`config.mk`:
```
export PLATFORM = ihp-sg13g2
export DESIGN_NAME = timer_cmp_irq
export DESIGN_NICKNAME = d
export VERILOG_FILES = /design/src/rtl/timer_pkg.sv /design/src/rtl/timer_rd_snap.sv /design/src/rtl/timer_cmp_irq.sv
export SDC_FILE = /design/constraint.sdc
export NUM_CORES = 1
export LEC_CHECK = 0
export ABC_AREA = 1
export BUFFER_PORTS_ARGS = -buffer_cell sg13g2_buf_4
export CAP_MARGIN = 20
export CELL_PAD_IN_SITES_DETAIL_PLACEMENT = 1
export CELL_PAD_IN_SITES_GLOBAL_PLACEMENT = 1
export CORE_MARGIN = 24
export CORE_UTILIZATION = 25
export DETAILED_ROUTE_END_ITERATION = 8
export PLACE_DENSITY = 0.53
export SLEW_MARGIN = 30
export SYNTH_ARGS = -nofsm -noshare
export SYNTH_HDL_FRONTEND = slang
export SYNTH_SLANG_ARGS = --single-unit
```
`constraint.sdc`:
```
create_clock -name clk -period 4.6 [get_ports clk]
set_clock_uncertainty 0.1 [all_clocks]
set_input_delay 0.69 -clock clk [delete_from_list [all_inputs] [get_ports clk]]
set_output_delay 0.69 -clock clk [all_outputs]
set_load 0.02 [all_outputs]
```
`src/rtl/timer_pkg.sv`:
```
// Shared constants for the timer compare/interrupt block: FSM state codes,
// read-select encodings and the compare register reset value.
package timer_pkg;

  localparam logic [1:0] ST_ARMED  = 2'd0;
  localparam logic [1:0] ST_UPDATE = 2'd1;
  localparam logic [1:0] ST_FIRED  = 2'd2;

  localparam logic [1:0] RD_CNT_LO = 2'd0;
  localparam logic [1:0] RD_CNT_HI = 2'd1;
  localparam logic [1:0] RD_CMP_LO = 2'd2;
  localparam logic [1:0] RD_CMP_HI = 2'd3;

  localparam logic [63:0] CMP_RST_DEFAULT = 64'hFFFF_FFFF_FFFF_FFFF;

endpackage

```
`src/rtl/timer_rd_snap.sv`:
```
// Registered 32-bit read path for counter and compare. A counter-low read
// snapshots the counter high half so a following high read is coherent.
module timer_rd_snap
  import timer_pkg::*;
(
  input  logic        clk,
  input  logic        rst,
  input  logic [63:0] counter,
  input  logic [63:0] compare,
  input  logic        rd_en,
  input  logic [1:0]  rd_sel,
  output logic [31:0] rd_data,
  output logic        rd_valid
);

  logic [31:0] shadow_q, shadow_d;
  logic [31:0] rd_data_q, rd_data_d;
  logic        rd_valid_q, rd_valid_d;

  always_comb begin
    shadow_d   = shadow_q;
    rd_data_d  = rd_data_q;
    rd_valid_d = rd_en;
    if (rd_en) begin
      case (rd_sel)
        RD_CNT_LO: begin
          rd_data_d = counter[31:0];
          shadow_d  = counter[63:32];
        end
        RD_CNT_HI: rd_data_d = shadow_q;
        RD_CMP_LO: rd_data_d = compare[31:0];
        default:   rd_data_d = compare[63:32];
      endcase
    end
  end

  always_ff @(posedge clk or posedge rst) begin
    if (rst) begin
      shadow_q   <= 32'd0;
      rd_data_q  <= 32'd0;
      rd_valid_q <= 1'b0;
    end else begin
      shadow_q   <= shadow_d;
      rd_data_q  <= rd_data_d;
      rd_valid_q <= rd_valid_d;
    end
  end

  assign rd_data  = rd_data_q;
  assign rd_valid = rd_valid_q;

endmodule

```
`src/rtl/timer_cmp_irq.sv`:
```
// Compare register, match FSM and sticky interrupt for the 64-bit timer,
// plus the coherent counter/compare read path.
module timer_cmp_irq
  import timer_pkg::*;
#(
  parameter logic [63:0] CMP_RST = CMP_RST_DEFAULT
) (
  input  logic        clk,
  input  logic        rst,
  input  logic [63:0] counter,
  input  logic        timer_en,
  input  logic [31:0] wr_data,
  input  logic        tcmp0_wr_en,
  input  logic        tcmp1_wr_en,
  input  logic        int_en,
  input  logic        int_clr,
  input  logic        rd_en,
  input  logic [1:0]  rd_sel,
  output logic [31:0] rd_data,
  output logic        rd_valid,
  output logic [63:0] compare,
  output logic        int_pending,
  output logic        timer_int
);

  logic [1:0]  state_q, state_d;
  logic [31:0] staging_q, staging_d;
  logic [63:0] compare_q, compare_d;
  logic        pending_q, pending_d;
  logic        match;

  // Writes outrank matching; staging always mirrors the committed low half
  // after a commit, so a lone tcmp1 write keeps the existing low word.
  always_comb begin
    state_d   = state_q;
    staging_d = staging_q;
    compare_d = compare_q;
    match     = 1'b0;
    if (tcmp0_wr_en && tcmp1_wr_en) begin
      compare_d = {wr_data, wr_data};
      staging_d = wr_data;
      state_d   = ST_ARMED;
    end else if (tcmp0_wr_en) begin
      staging_d = wr_data;
      state_d   = ST_UPDATE;
    end else if (tcmp1_wr_en) begin
      compare_d = {wr_data, staging_q};
      state_d   = ST_ARMED;
    end else begin
      case (state_q)
        ST_ARMED: begin
          if (timer_en && (counter >= compare_q)) begin
            match   = 1'b1;
            state_d = ST_FIRED;
          end
        end
        ST_UPDATE, ST_FIRED: state_d = state_q;
        default:             state_d = ST_ARMED;
      endcase
    end
    pending_d = match | (pending_q & ~int_clr);
  end

  always_ff @(posedge clk or posedge rst) begin
    if (rst) begin
      state_q   <= ST_ARMED;
      staging_q <= CMP_RST[31:0];
      compare_q <= CMP_RST;
      pending_q <= 1'b0;
    end else begin
      state_q   <= state_d;
      staging_q <= staging_d;
      compare_q <= compare_d;
      pending_q <= pending_d;
    end
  end

  assign compare     = compare_q;
  assign int_pending = pending_q;
  assign timer_int   = pending_q & int_en;

  timer_rd_snap u_rd_snap (
    .clk      (clk),
    .rst      (rst),
    .counter  (counter),
    .compare  (compare_q),
    .rd_en    (rd_en),
    .rd_sel   (rd_sel),
    .rd_data  (rd_data),
    .rd_valid (rd_valid)
  );

endmodule
```
==> results of run 1 <==
## cell families after synthesis
| logic type | after synthesis |
|---|---|
| DFF | 164 |
| and+or+nand+nor | 316 |
| muxes | 12 |
| buffers and inverters | 209 |
| AOI/OAI and AO/OA | 275 |
## power by group through the flow
stage | logic [mW] | clock network, mW | registers, mW
floorplan | 0.271 | 0 | 2.18
global placement | 0.580 | 0 | 2.17
detailed placement | 0.583 | 0 | 2.17
CTS | 0.586 | 1.56 | 2.16
global route | 0.634 | 1.63 | 2.17
finish | 0.571 | 1.54 | 2.16
## flip-flops by register name, summed over array words and instances, names as in the netlist
signal and count:
staging_q 32, u_rd_snap.shadow_q 32, compare 64, state_q 2, int_pending 1, u_rd_snap.rd_data 32, u_rd_snap.rd_valid 1
## cells in the final DEF (no fill, tap or decap), drive strengths merged
cell and count:
nand2b 11, buf 342, a221oi 39, dfrbpq 164, nor2 118, nor3 17, nand3 2, inv 162
and2 14, nand2 129, o21ai 88, nand3b 7, nor2b 7, mux2 12, nor4 9, a22oi 39
nand4 2, a21oi 109
## layout make-up
class                      instances  area [sq um]
clock inverter                     4         21.77
fill                            4230         39460
multi-input combinational        603          5666
clock buffer                      49          1504
timing repair buffer             293          3607
sequential                       164          8034
inverter                         158         932.6
## worst max path at each step
stage               cells past startpoint               endpoint       from
floorplan                               1             compare[0]        rst
global placement                        7  u_rd_snap.rd_data[26]  rd_sel[1]
detailed placement                      7  u_rd_snap.rd_data[24]  rd_sel[1]
CTS                                     7  u_rd_snap.rd_data[26]  rd_sel[0]
global route                            7  u_rd_snap.rd_data[23]  rd_sel[0]
finish                                  7  u_rd_snap.rd_data[26]  rd_sel[1]
## worst max-delay path, delay by kind of cell
family,cells,cell delay (ps)
AO/OA/AOI/OAI,2,240
buffers and inverters,4,800
AND/OR/NAND/NOR,1,440
## layer usage
| layer | part of all wire (%) | global-route usage [%] |
|---|---|---|
| Metal3 | 47 | 12.11 |
| Metal2 | 53 | 17.05 |
| Metal5 | 0 | 0 |
| Metal4 | 0.57 | 0 |
## stage by stage
stage               cells  utilization [%]  power [mW]  hold WS (ps)  cell area [sq um]
global placement     1218            30.80       2.754         179.5              18240
floorplan             976                -       2.455         168.4              15010
finish               1271            33.38       4.270         189.8              19770
global route         1271            33.38       4.438         208.9              19770
detailed placement   1218            30.80       2.756         183.1              18240
CTS                  1271            33.38       4.307         192.0              19770
==> results by group, run 1 <==
Drt
  – Vias/cell: 5.933
  – Antenna violation net count after detailed routing: 0
  – First-pass DRT Iterations: 4
  – Routed Metal4 length: 266 um
  – Initial DRC Count: 234
  – Via count: 7,541
  – WL final: 46,930 um
  – WL Metal3: 22,000 um
  – Residual DRC count: 0
  – Wl on Metal2: 24,660 um
  – Routed WL per cell: 36.92 um

Clock network
  – Post-CTS Hold Buffers: 0
  – Clk Latency, worst-skew pair: 380 ps
  – Root Buffer: buf_8
  – H-tree Lvls: 5
  – Setup Fix Bufs, Post-CTS: 0
  – Clock buffer depth: 3
  – Clock-pin transition on the worst setup and hold timing paths: 30 ps
  – CTS Buf Count: 49
  – Sink Count: 164
  – CTS tree: done
  – Post-CTS sizing: 0

Synthesis
  – Avg Cell Area, Syn: 15.37 sq um
  – Mapped Area: 15,010 sq um
  – Net count after synthesis: 1,082
  – FF+latch count, synth: 164
  – XOR/XNOR Fraction of Synth Area: 0%
  – Post-synthesis simple-gate area fraction: 17.80%
  – Compound-cell area share of the yosys netlist: 18.50%
  – Netlist cell types: 28
  – Synth warn: 1
  – Top FF cell, synth: dfrbpq_1
  – Multiplexer share of the synthesized area: 1.451%
  – Synth area leaders: dfrbpq_1 54%, a21oi_1 6.6%, nor2_1 5.6%, o21ai_1 5.3%, nand2_1 5.1%
  – Main combinational cell family by area after synthesis: compound AO/OA/AOI/OAI gates
  – Seq/Total Area, Yosys: 53.55%
  – Gate Count Post-Synth: 976
  – Count leader, synth: dfrbpq_1
  – Post-synth top area share: 53.55%
  – Post-synth top cells: 164 x dfrbpq_1, 138 x inv_1, 115 x nor2_1, 109 x a21oi_1, 105 x nand2_1
  – Yosys top cell by area: dfrbpq_1

Power
  – Clock power share: 36.1%
  – Sequential power share: 50.5%
  – Static leakage: 2497 nW
  – Power density over the cells: 216.1 nW/um^2
  – Switching share of power: 21.18%
  – Combinational share of power: 13.4%
  – Peak VDD IR: 6.708 mV
  – Net Switching: 0.9045 mW
  – P_int: 3.363 mW

Cells and area
  – Nets: 1,375
  – ANT cells: 0
  – Layout cell share with drive strength beyond 1: 24.55%
  – Area delta synth->final: 31.73%

Placed design
  – Worst slack, placed: 2147 ps
  – Final HPWL DP: 38,460 um
  – Number of port buffers: 204
  – GPL Wtd Cong: 0.5467

Timing
  – Fmax: 494.1 MHz
  – Endpoints failing hold: 0
  – Worst-margin pin slew: 446.7 ps
  – Slew Limit Fails: 0
  – Setup-failing EPs final: 0
  – Worst slew margin: 82.19%
  – Worst setup margin: 2576 ps
  – RSZ-0062 raised after global routing: false
  – Min cycle time layout: 2024 ps
  – Final Cycle Share: 43.99%
  – Final setup TNS: 0 ps
  – Pins over their fanout limit: 1

Die
  – Die area: 85,840 sq um
  – Initial core utilization: 25.34%
  – Row count: 64
  – Core footprint: 59,220 sq um
  – Tapcell Cnt: 0
  – Die Span Y: 293.0 um
  – Die width: 293.0 um
  – Number of I/O pins: 205

Worst setup path
  – Required arrival time at the worst endpoint: 4750 ps
  – Most frequent CP cell: buf_1
  – Critical Path Max Stage Delay: 440 ps
  – CP Class: in -> reg
  – Critical Path Sink Type: flop
  – Worst-path fanout max: 8
  – CP max stage cell: nor2b_1
  – Crit path launch type: primary input
  – RR Endpoint: state_q[1]
  – Reg-to-reg slack, setup: 3000 ps
  – Worst R2R Path Depth: 13
  – Crit path cell chain: buf_4 > buf_1 > nor2b_1 > buf_1 > buf_1 > a221oi_1 > a22oi_1
  – Critical R2R Launch: compare[29]
  – CP arrival: 2180 ps

Global routing
  – Vias in the first global route: 8,359
  – Initial antenna violation count: 0
  – Largest net degree at the start of global routing: 17
  – Gr usage total: 7.176%
  – GRT overflow: 0
  – Global-route wire length before repair: 67,640 um

Min path
  – Tightest Hold Check Type: reg -> reg
  – HP Start: u_rd_snap.shadow_q[0]
  – WHS Endpoint: u_rd_snap.shadow_q[0]
  – Hold Path Depth: 2

Status
  – Failing checks: max-fanout violations
  – Status: complete, but fails checks

Flow run
  – Max cap viols: 0
(Power assumes the default switching activity.)
==> run 2, diff against run 1 <==
- PLACE_DENSITY: 0.53 -> 0.55
- clock period: 4.6 -> 1.8 ns (I/O delays scaled with it)
==> results by group, run 2 (synthesis results as in run 1) <==
Timing
  – Fmax: 613.1 MHz
  – Worst setup margin: 169.0 ps (was 2576 ps)
  – RSZ-0062 raised after global routing: false (unchanged)
  – Min cycle time layout: 1631 ps
  – Slew Limit Fails: 0 (unchanged)
  – Setup-failing EPs final: 0 (unchanged)
  – Endpoints failing hold: 0 (unchanged)
  – Final Cycle Share: 90.61%
  – Pins over their fanout limit: 1 (unchanged)
  – Worst slew margin: 88.59% (was 82.19%)
  – Worst-margin pin slew: 286.1 ps (was 446.7 ps)

Die
  – Die area: 85,840 sq um (unchanged)
  – Initial core utilization: 25.34% (unchanged)
  – Tapcell Cnt: 0 (unchanged)
  – Number of I/O pins: 205 (unchanged)
  – Die Span Y: 293.0 um (unchanged)
  – Die width: 293.0 um (unchanged)
  – Core footprint: 59,220 sq um (unchanged)
  – Row count: 64 (unchanged)

Power
  – Static leakage: 2428 nW (was 2497 nW)
  – Power density over the cells: 520.5 nW/um^2 (was 216.1 nW/um^2)
  – Peak VDD IR: 8.272 mV (was 6.708 mV)
  – PnR Total Power: 11.03 mW (was 4.270 mW)

Global routing
  – Global-route wire length before repair: 68,980 um (was 67,640 um)
  – Largest net degree at the start of global routing: 17 (unchanged)
  – Initial antenna violation count: 0 (unchanged)
  – Vias in the first global route: 8,928 (was 8,359)
  – GRT overflow: 0 (unchanged)
  – Gr usage total: 7.250% (was 7.176%)

Cells and area
  – Most common cell after layout, fill and taps aside: buf_4 (unchanged)
  – ANT cells: 0 (unchanged)
  – Largest register FFs: 64 (unchanged)
  – Post-route cell area: 21,200 sq um (was 19,770 sq um)
  – Nets: 1,472 (was 1,375)
  – Area delta synth->final: 41.26% (was 31.73%)
  – Most frequent cells in the layout: 204 x buf_4, 164 x dfrbpq_1, 141 x inv_1, 115 x nor2_1, 109 x a21oi_1 (was 204 x buf_4, 164 x dfrbpq_1, 142 x inv_1, 115 x nor2_1, 109 x a21oi_1)
  – Layout cell share with drive strength beyond 1: 24.49% (was 24.55%)

Drt
  – Wl on Metal2: 24,900 um (was 24,660 um)
  – Routed WL per cell: 34.51 um (was 36.92 um)
  – Routed Metal4 length: 302 um (was 266 um)
  – Antenna violation net count after detailed routing: 0 (unchanged)
  – Initial DRC Count: 314 (was 234)
  – Vias/cell: 5.800 (was 5.933)
  – Residual DRC count: 0 (unchanged)
  – Via count: 7,935 (was 7,541)
  – WL Metal3: 22,000 um (about the same)
  – First-pass DRT Iterations: 4 (unchanged)
  – WL final: 47,200 um (was 46,930 um)

Worst setup path
  – CP Class: reg -> reg (was in -> reg)
  – Most frequent CP cell: nand2_2 (was buf_1)
  – Critical Path Sink Type: flop (unchanged)
  – Crit path launch type: flop (was primary input)
  – Worst R2R Path Depth: 14 (was 13)
  – CP arrival: 1790 ps (was 2180 ps)
  – CP max stage cell: dfrbpq_1 (was nor2b_1)
  – Required arrival time at the worst endpoint: 1960 ps (was 4750 ps)
  – Crit path cell chain: inv_4 > a221oi_1 > and2_2 > inv_2 > nor3_2 > inv_2 > nor4_2 > buf_2 > nand3_1 > nor3_2 > nand2_2 > nand2_2 > nand2_2 > nand2_2 (was buf_4 > buf_1 > nor2b_1 > buf_1 > buf_1 > a221oi_1 > a22oi_1)
  – Critical Path Max Stage Delay: 200 ps (was 440 ps)
  – Worst-path fanout max: 4 (was 8)

Min path
  – Tightest Hold Check Type: in -> reg (was reg -> reg)
  – Hold Path Depth: 3 (was 2)

Clock network
  – CTS Buf Count: 49 (unchanged)
  – Clock buffer depth: 3 (unchanged)
  – Root Buffer: buf_8 (unchanged)
  – CTS tree: done (unchanged)
  – Clock-pin transition on the worst setup and hold timing paths: 30 ps (about the same)
  – Sink Count: 164 (unchanged)
  – H-tree Lvls: 5 (unchanged)
  – Clk Latency, worst-skew pair: 370 ps (was 380 ps)

Placed design
  – Worst slack, placed: -14.83 ps (was 2147 ps)
  – GPL Wtd Cong: 0.5477 (was 0.5467)
  – Final HPWL DP: 38,330 um (was 38,460 um)
  – Placed inst area: 18,610 sq um (was 18,240 sq um)
  – Number of port buffers: 204 (unchanged)

Status
  – Failing checks: max-fanout violations (unchanged)
  – Status: complete, but fails checks (unchanged)

Flow run
  – Max cap viols: 0 (unchanged)
-- run 2: cell count changes in the layout (fill, tap and decap cells not counted), sizes merged --
cell         change
buf             +32
dlygate4sd2      +2
dlygate4sd3     +63
-- run 2: power by group --
part	total (mW)	internal [mW]	switching, mW
registers	5.51	5.33	0.171
logic	1.58	0.717	0.859
clock network	3.95	2.64	1.30
total	11.0	8.70	2.34
-- run 2: cell type report --
class                   instances  area (sq um)
multi-input cells             603          5677
repair buffers                390          5020
fillers                      4152         38030
clock inverters                 4         21.77
clock buffers                  49          1504
inverters                     158         938.0
flip-flops and latches        164          8034
-- run 2: per-layer routing --
metal   vias up  GRT usage [%]  part of all wire (%)
Metal2     3731          17.01                    53
Metal3       52          12.35                    47
Metal4        0        0.06528                  0.64
Metal1     4152              -                     -
Metal5        -              0                     0
-- run 2: per-stage QoR --
stage	hold slack, ps	util [%]	std cells	setup TNS, ps
6_report	28.22	35.79	1368	0
5_1_grt	8.340	35.79	1368	0
4_1_cts	0.2573	35.80	1368	0
3_5_place_dp	181.8	31.43	1250	-24.29
3_3_place_gp	179.3	31.41	1248	-92.30
2_1_floorplan	168.4	-	976	0
-- run 2: worst paths after layout --
kind,start,end,slack (ps)
setup / recovery,compare[61],state_q[1],170
hold / removal,counter[51],u_rd_snap.shadow_q[19],30
setup reg to reg,compare[61],state_q[1],170
hold reg to reg,u_rd_snap.shadow_q[17],u_rd_snap.shadow_q[17],190
max in group asynchronous,rst,compare[11],950
min in group asynchronous,rst,u_rd_snap.rd_data[26],210
-- run 2: timing repair --
action	in CTS	in global routing
hold buffers	65	0
resized for setup	0	4
endpoints found under the setup margin	0	2
endpoints found under the hold margin	96	0
setup buffers	0	2
-- run 2: critical path, delay by kind of cell (launching register included) --
| kind | cells | cell delay (ps) |
|---|---|---|
| and+or+nand+nor | 9 | 810 |
| buffers and inverters | 4 | 260 |
| DFF | 1 | 200 |
| AOI/OAI and AO/OA | 1 | 130 |
==> run 3, diff against run 2 <==
- CORE_UTILIZATION: 25 -> 39
- PLACE_DENSITY: 0.55 -> 0.8
==> results by group, run 3 (synthesis results as in run 1) <==
Clock network
  – Clock-pin transition on the worst setup and hold timing paths: 30 ps (about the same)
  – Clk Latency, worst-skew pair: 370 ps (about the same)
  – Sink Count: 164 (unchanged)
  – Root Buffer: buf_8 (unchanged)
  – H-tree Lvls: 5 (unchanged)
  – Clock buffer depth: 3 (unchanged)
  – CTS Buf Count: 49 (unchanged)
  – CTS tree: done (unchanged)

Placed design
  – Placed insts: 1,238 (was 1,250)
  – GPL Wtd Cong: 0.5281 (was 0.5477)
  – Final HPWL DP: 35,190 um (was 38,330 um)
  – Worst slack, placed: 19.29 ps (was -14.83 ps)
  – Number of port buffers: 204 (unchanged)
  – Placed inst area: 18,480 sq um (was 18,610 sq um)

Drt
  – Vias/cell: 6.038 (was 5.800)
  – Routed WL per cell: 33.23 um (was 34.51 um)
  – Initial DRC Count: 462 (was 314)
  – WL final: 44,990 um (was 47,200 um)
  – Via count: 8,175 (was 7,935)
  – Antenna violation net count after detailed routing: 0 (unchanged)
  – Residual DRC count: 0 (unchanged)
  – First-pass DRT Iterations: 4 (unchanged)

Cells and area
  – ANT cells: 0 (unchanged)
  – Area delta synth->final: 40.10% (was 41.26%)
  – Most frequent cells in the layout: 203 x buf_4, 163 x dfrbpq_1, 141 x inv_1, 115 x nor2_1, 109 x a21oi_1 (was 204 x buf_4, 164 x dfrbpq_1, 141 x inv_1, 115 x nor2_1, 109 x a21oi_1)
  – Nets: 1,458 (was 1,472)
  – Layout cell share with drive strength beyond 1: 25.18% (was 24.49%)
  – Largest register FFs: 64 (unchanged)
  – Post-route cell area: 21,020 sq um (was 21,200 sq um)
  – Most common cell after layout, fill and taps aside: buf_4 (unchanged)
  – Finished Layout Cells: 1,354 (was 1,368)
  – Sequential Area: 8036 sq um (was 8034 sq um)
  – Fill count: 2,496 (was 4,152)
  – Multi-input logic area: 5677 sq um (unchanged)

Worst setup path
  – Crit path launch type: primary input (was flop)
  – Crit path from: counter[60] (was compare[61])
  – Crit path cell chain: dlygate4sd3_1 > buf_4 > nand2_1 > o21ai_1 > nor3_2 > inv_2 > nor4_2 > nand3_1 > nor3_2 > nand2_2 > nand2_2 > nand2_2 > nand2_2 (was inv_4 > a221oi_1 > and2_2 > inv_2 > nor3_2 > inv_2 > nor4_2 > buf_2 > nand3_1 > nor3_2 > nand2_2 > nand2_2 > nand2_2 > nand2_2)
  – Critical Path Max Stage Delay: 370 ps (was 200 ps)
  – Critical R2R Launch: compare[63] (was compare[61])
  – Most frequent CP cell: nand2_2 (unchanged)
  – RR Endpoint: int_pending (was state_q[1])
  – Worst setup endpoint: int_pending (was state_q[1])
  – CP max stage cell: dlygate4sd3_1 (was dfrbpq_1)
  – Reg-to-reg slack, setup: 150 ps (was 170 ps)
  – Worst R2R Path Depth: 13 (was 14)
  – CP Class: in -> reg (was reg -> reg)
  – CP arrival: 1810 ps (was 1790 ps)
  – Worst-path fanout max: 3 (was 4)
  – Required arrival time at the worst endpoint: 1950 ps (was 1960 ps)
  – Critical Path Sink Type: flop (unchanged)

Min path
  – HP Start: tcmp0_wr_en (was counter[51])
  – Tightest Hold Check Type: in -> reg (unchanged)

Die
  – Number of I/O pins: 205 (unchanged)
  – Tapcell Cnt: 0 (unchanged)
  – Core footprint: 37,750 sq um (was 59,220 sq um)
  – Die Span Y: 244.2 um (was 293.0 um)
  – Die area: 59,610 sq um (was 85,840 sq um)
  – Initial core utilization: 39.74% (was 25.34%)
  – Die width: 244.2 um (was 293.0 um)
  – Row count: 51 (was 64)

Power
  – Combinational share of power: 14.2% (was 14.3%)
  – Power density over the cells: 522.3 nW/um^2 (was 520.5 nW/um^2)
  – Static leakage: 1085 nW (was 2428 nW)
  – Clock power share: 35.6% (was 35.8%)
  – P_int: 8.684 mW (was 8.695 mW)
  – Net Switching: 2.294 mW (was 2.335 mW)
  – Switching share of power: 20.90% (was 21.17%)
  – Sequential power share: 50.2% (was 49.9%)
  – Peak VDD IR: 9.375 mV (was 8.272 mV)

Timing
  – Worst-margin pin slew: 340.2 ps (was 286.1 ps)
  – Fmax: 603.8 MHz (was 613.1 MHz)
  – Final Cycle Share: 92.02% (was 90.61%)
  – Slew Limit Fails: 0 (unchanged)
  – Setup-failing EPs final: 0 (unchanged)
  – Min cycle time layout: 1656 ps (was 1631 ps)
  – Pins over their fanout limit: 1 (unchanged)
  – RSZ-0062 raised after global routing: false (unchanged)
  – Final setup TNS: 0 ps (unchanged)
  – Worst slew margin: 86.43% (was 88.59%)
  – Worst setup margin: 143.7 ps (was 169.0 ps)
  – Hold WS: 18.25 ps (was 28.22 ps)
  – Endpoints failing hold: 0 (unchanged)

Global routing
  – Largest net degree at the start of global routing: 17 (unchanged)
  – Global-route wire length before repair: 66,950 um (was 68,980 um)
  – GRT overflow: 0 (unchanged)
  – Gr usage total: 10.00% (was 7.250%)
  – Initial antenna violation count: 0 (unchanged)
  – Vias in the first global route: 8,811 (was 8,928)

Status
  – Failing checks: max-fanout violations (unchanged)
  – Status: complete, but fails checks (unchanged)

Flow run
  – Max cap viols: 0 (unchanged)
-- run 3: timing repair --
| action | CTS | global route |
|---|---|---|
| resized for setup | 0 | 6 |
| hold endpoints to repair | 94 | 0 |
| setup buffers | 0 | 3 |
| hold buffers | 63 | 0 |
| endpoints found under the setup margin | 0 | 2 |
-- run 3: layout make-up --
type	instances	area share, %
clock buffer	49	7.155
sequential	164	38.23
clock inverter	4	0.1036
multi-input combinational	603	27.01
timing repair buffer	376	23.05
inverter	158	4.462
-- run 3: power groups by stage --
stage	combinational, mW	sequential (mW)	clock [mW]
floorplan	0.692	5.54	0
global placement	1.44	5.53	0
detailed placement	1.47	5.54	0
CTS	1.58	5.51	3.93
global route	1.71	5.54	4.11
finish	1.56	5.51	3.91
-- run 3: routing by layer --
metal	global-route usage [%]	up-vias	wire, um
Metal1	-	4137	-
Metal4	0.2205	0	1007
Metal2	25.98	3886	25210
Metal5	0	-	0
Metal3	15.00	152	18770
-- run 3: how the worst min path moves through the flow --
stage / cells past startpoint / to
2_1_floorplan: 2 / u_rd_snap.shadow_q[11]
3_3_place_gp: 2 / u_rd_snap.shadow_q[25]
3_5_place_dp: 2 / u_rd_snap.shadow_q[25]
4_1_cts: 3 / u_rd_snap.shadow_q[0]
5_1_grt: 3 / u_rd_snap.shadow_q[25]
6_report: 2 / staging_q[15]
-- run 3: critical path, delay by kind of cell --
family / cells / cell delay (ps)
buf+inv: 3 / 510
simple gates: 9 / 890
compound gates: 1 / 130
-- run 3: through the flow --
| stage | utilization, % | power [mW] |
|---|---|---|
| 5_1_grt | 55.68 | 11.36 |
| 3_5_place_dp | 48.95 | 7.015 |
| 2_1_floorplan | - | 6.232 |
| 3_3_place_gp | 48.95 | 6.968 |
| 6_report | 55.68 | 10.98 |
| 4_1_cts | 55.72 | 11.01 |
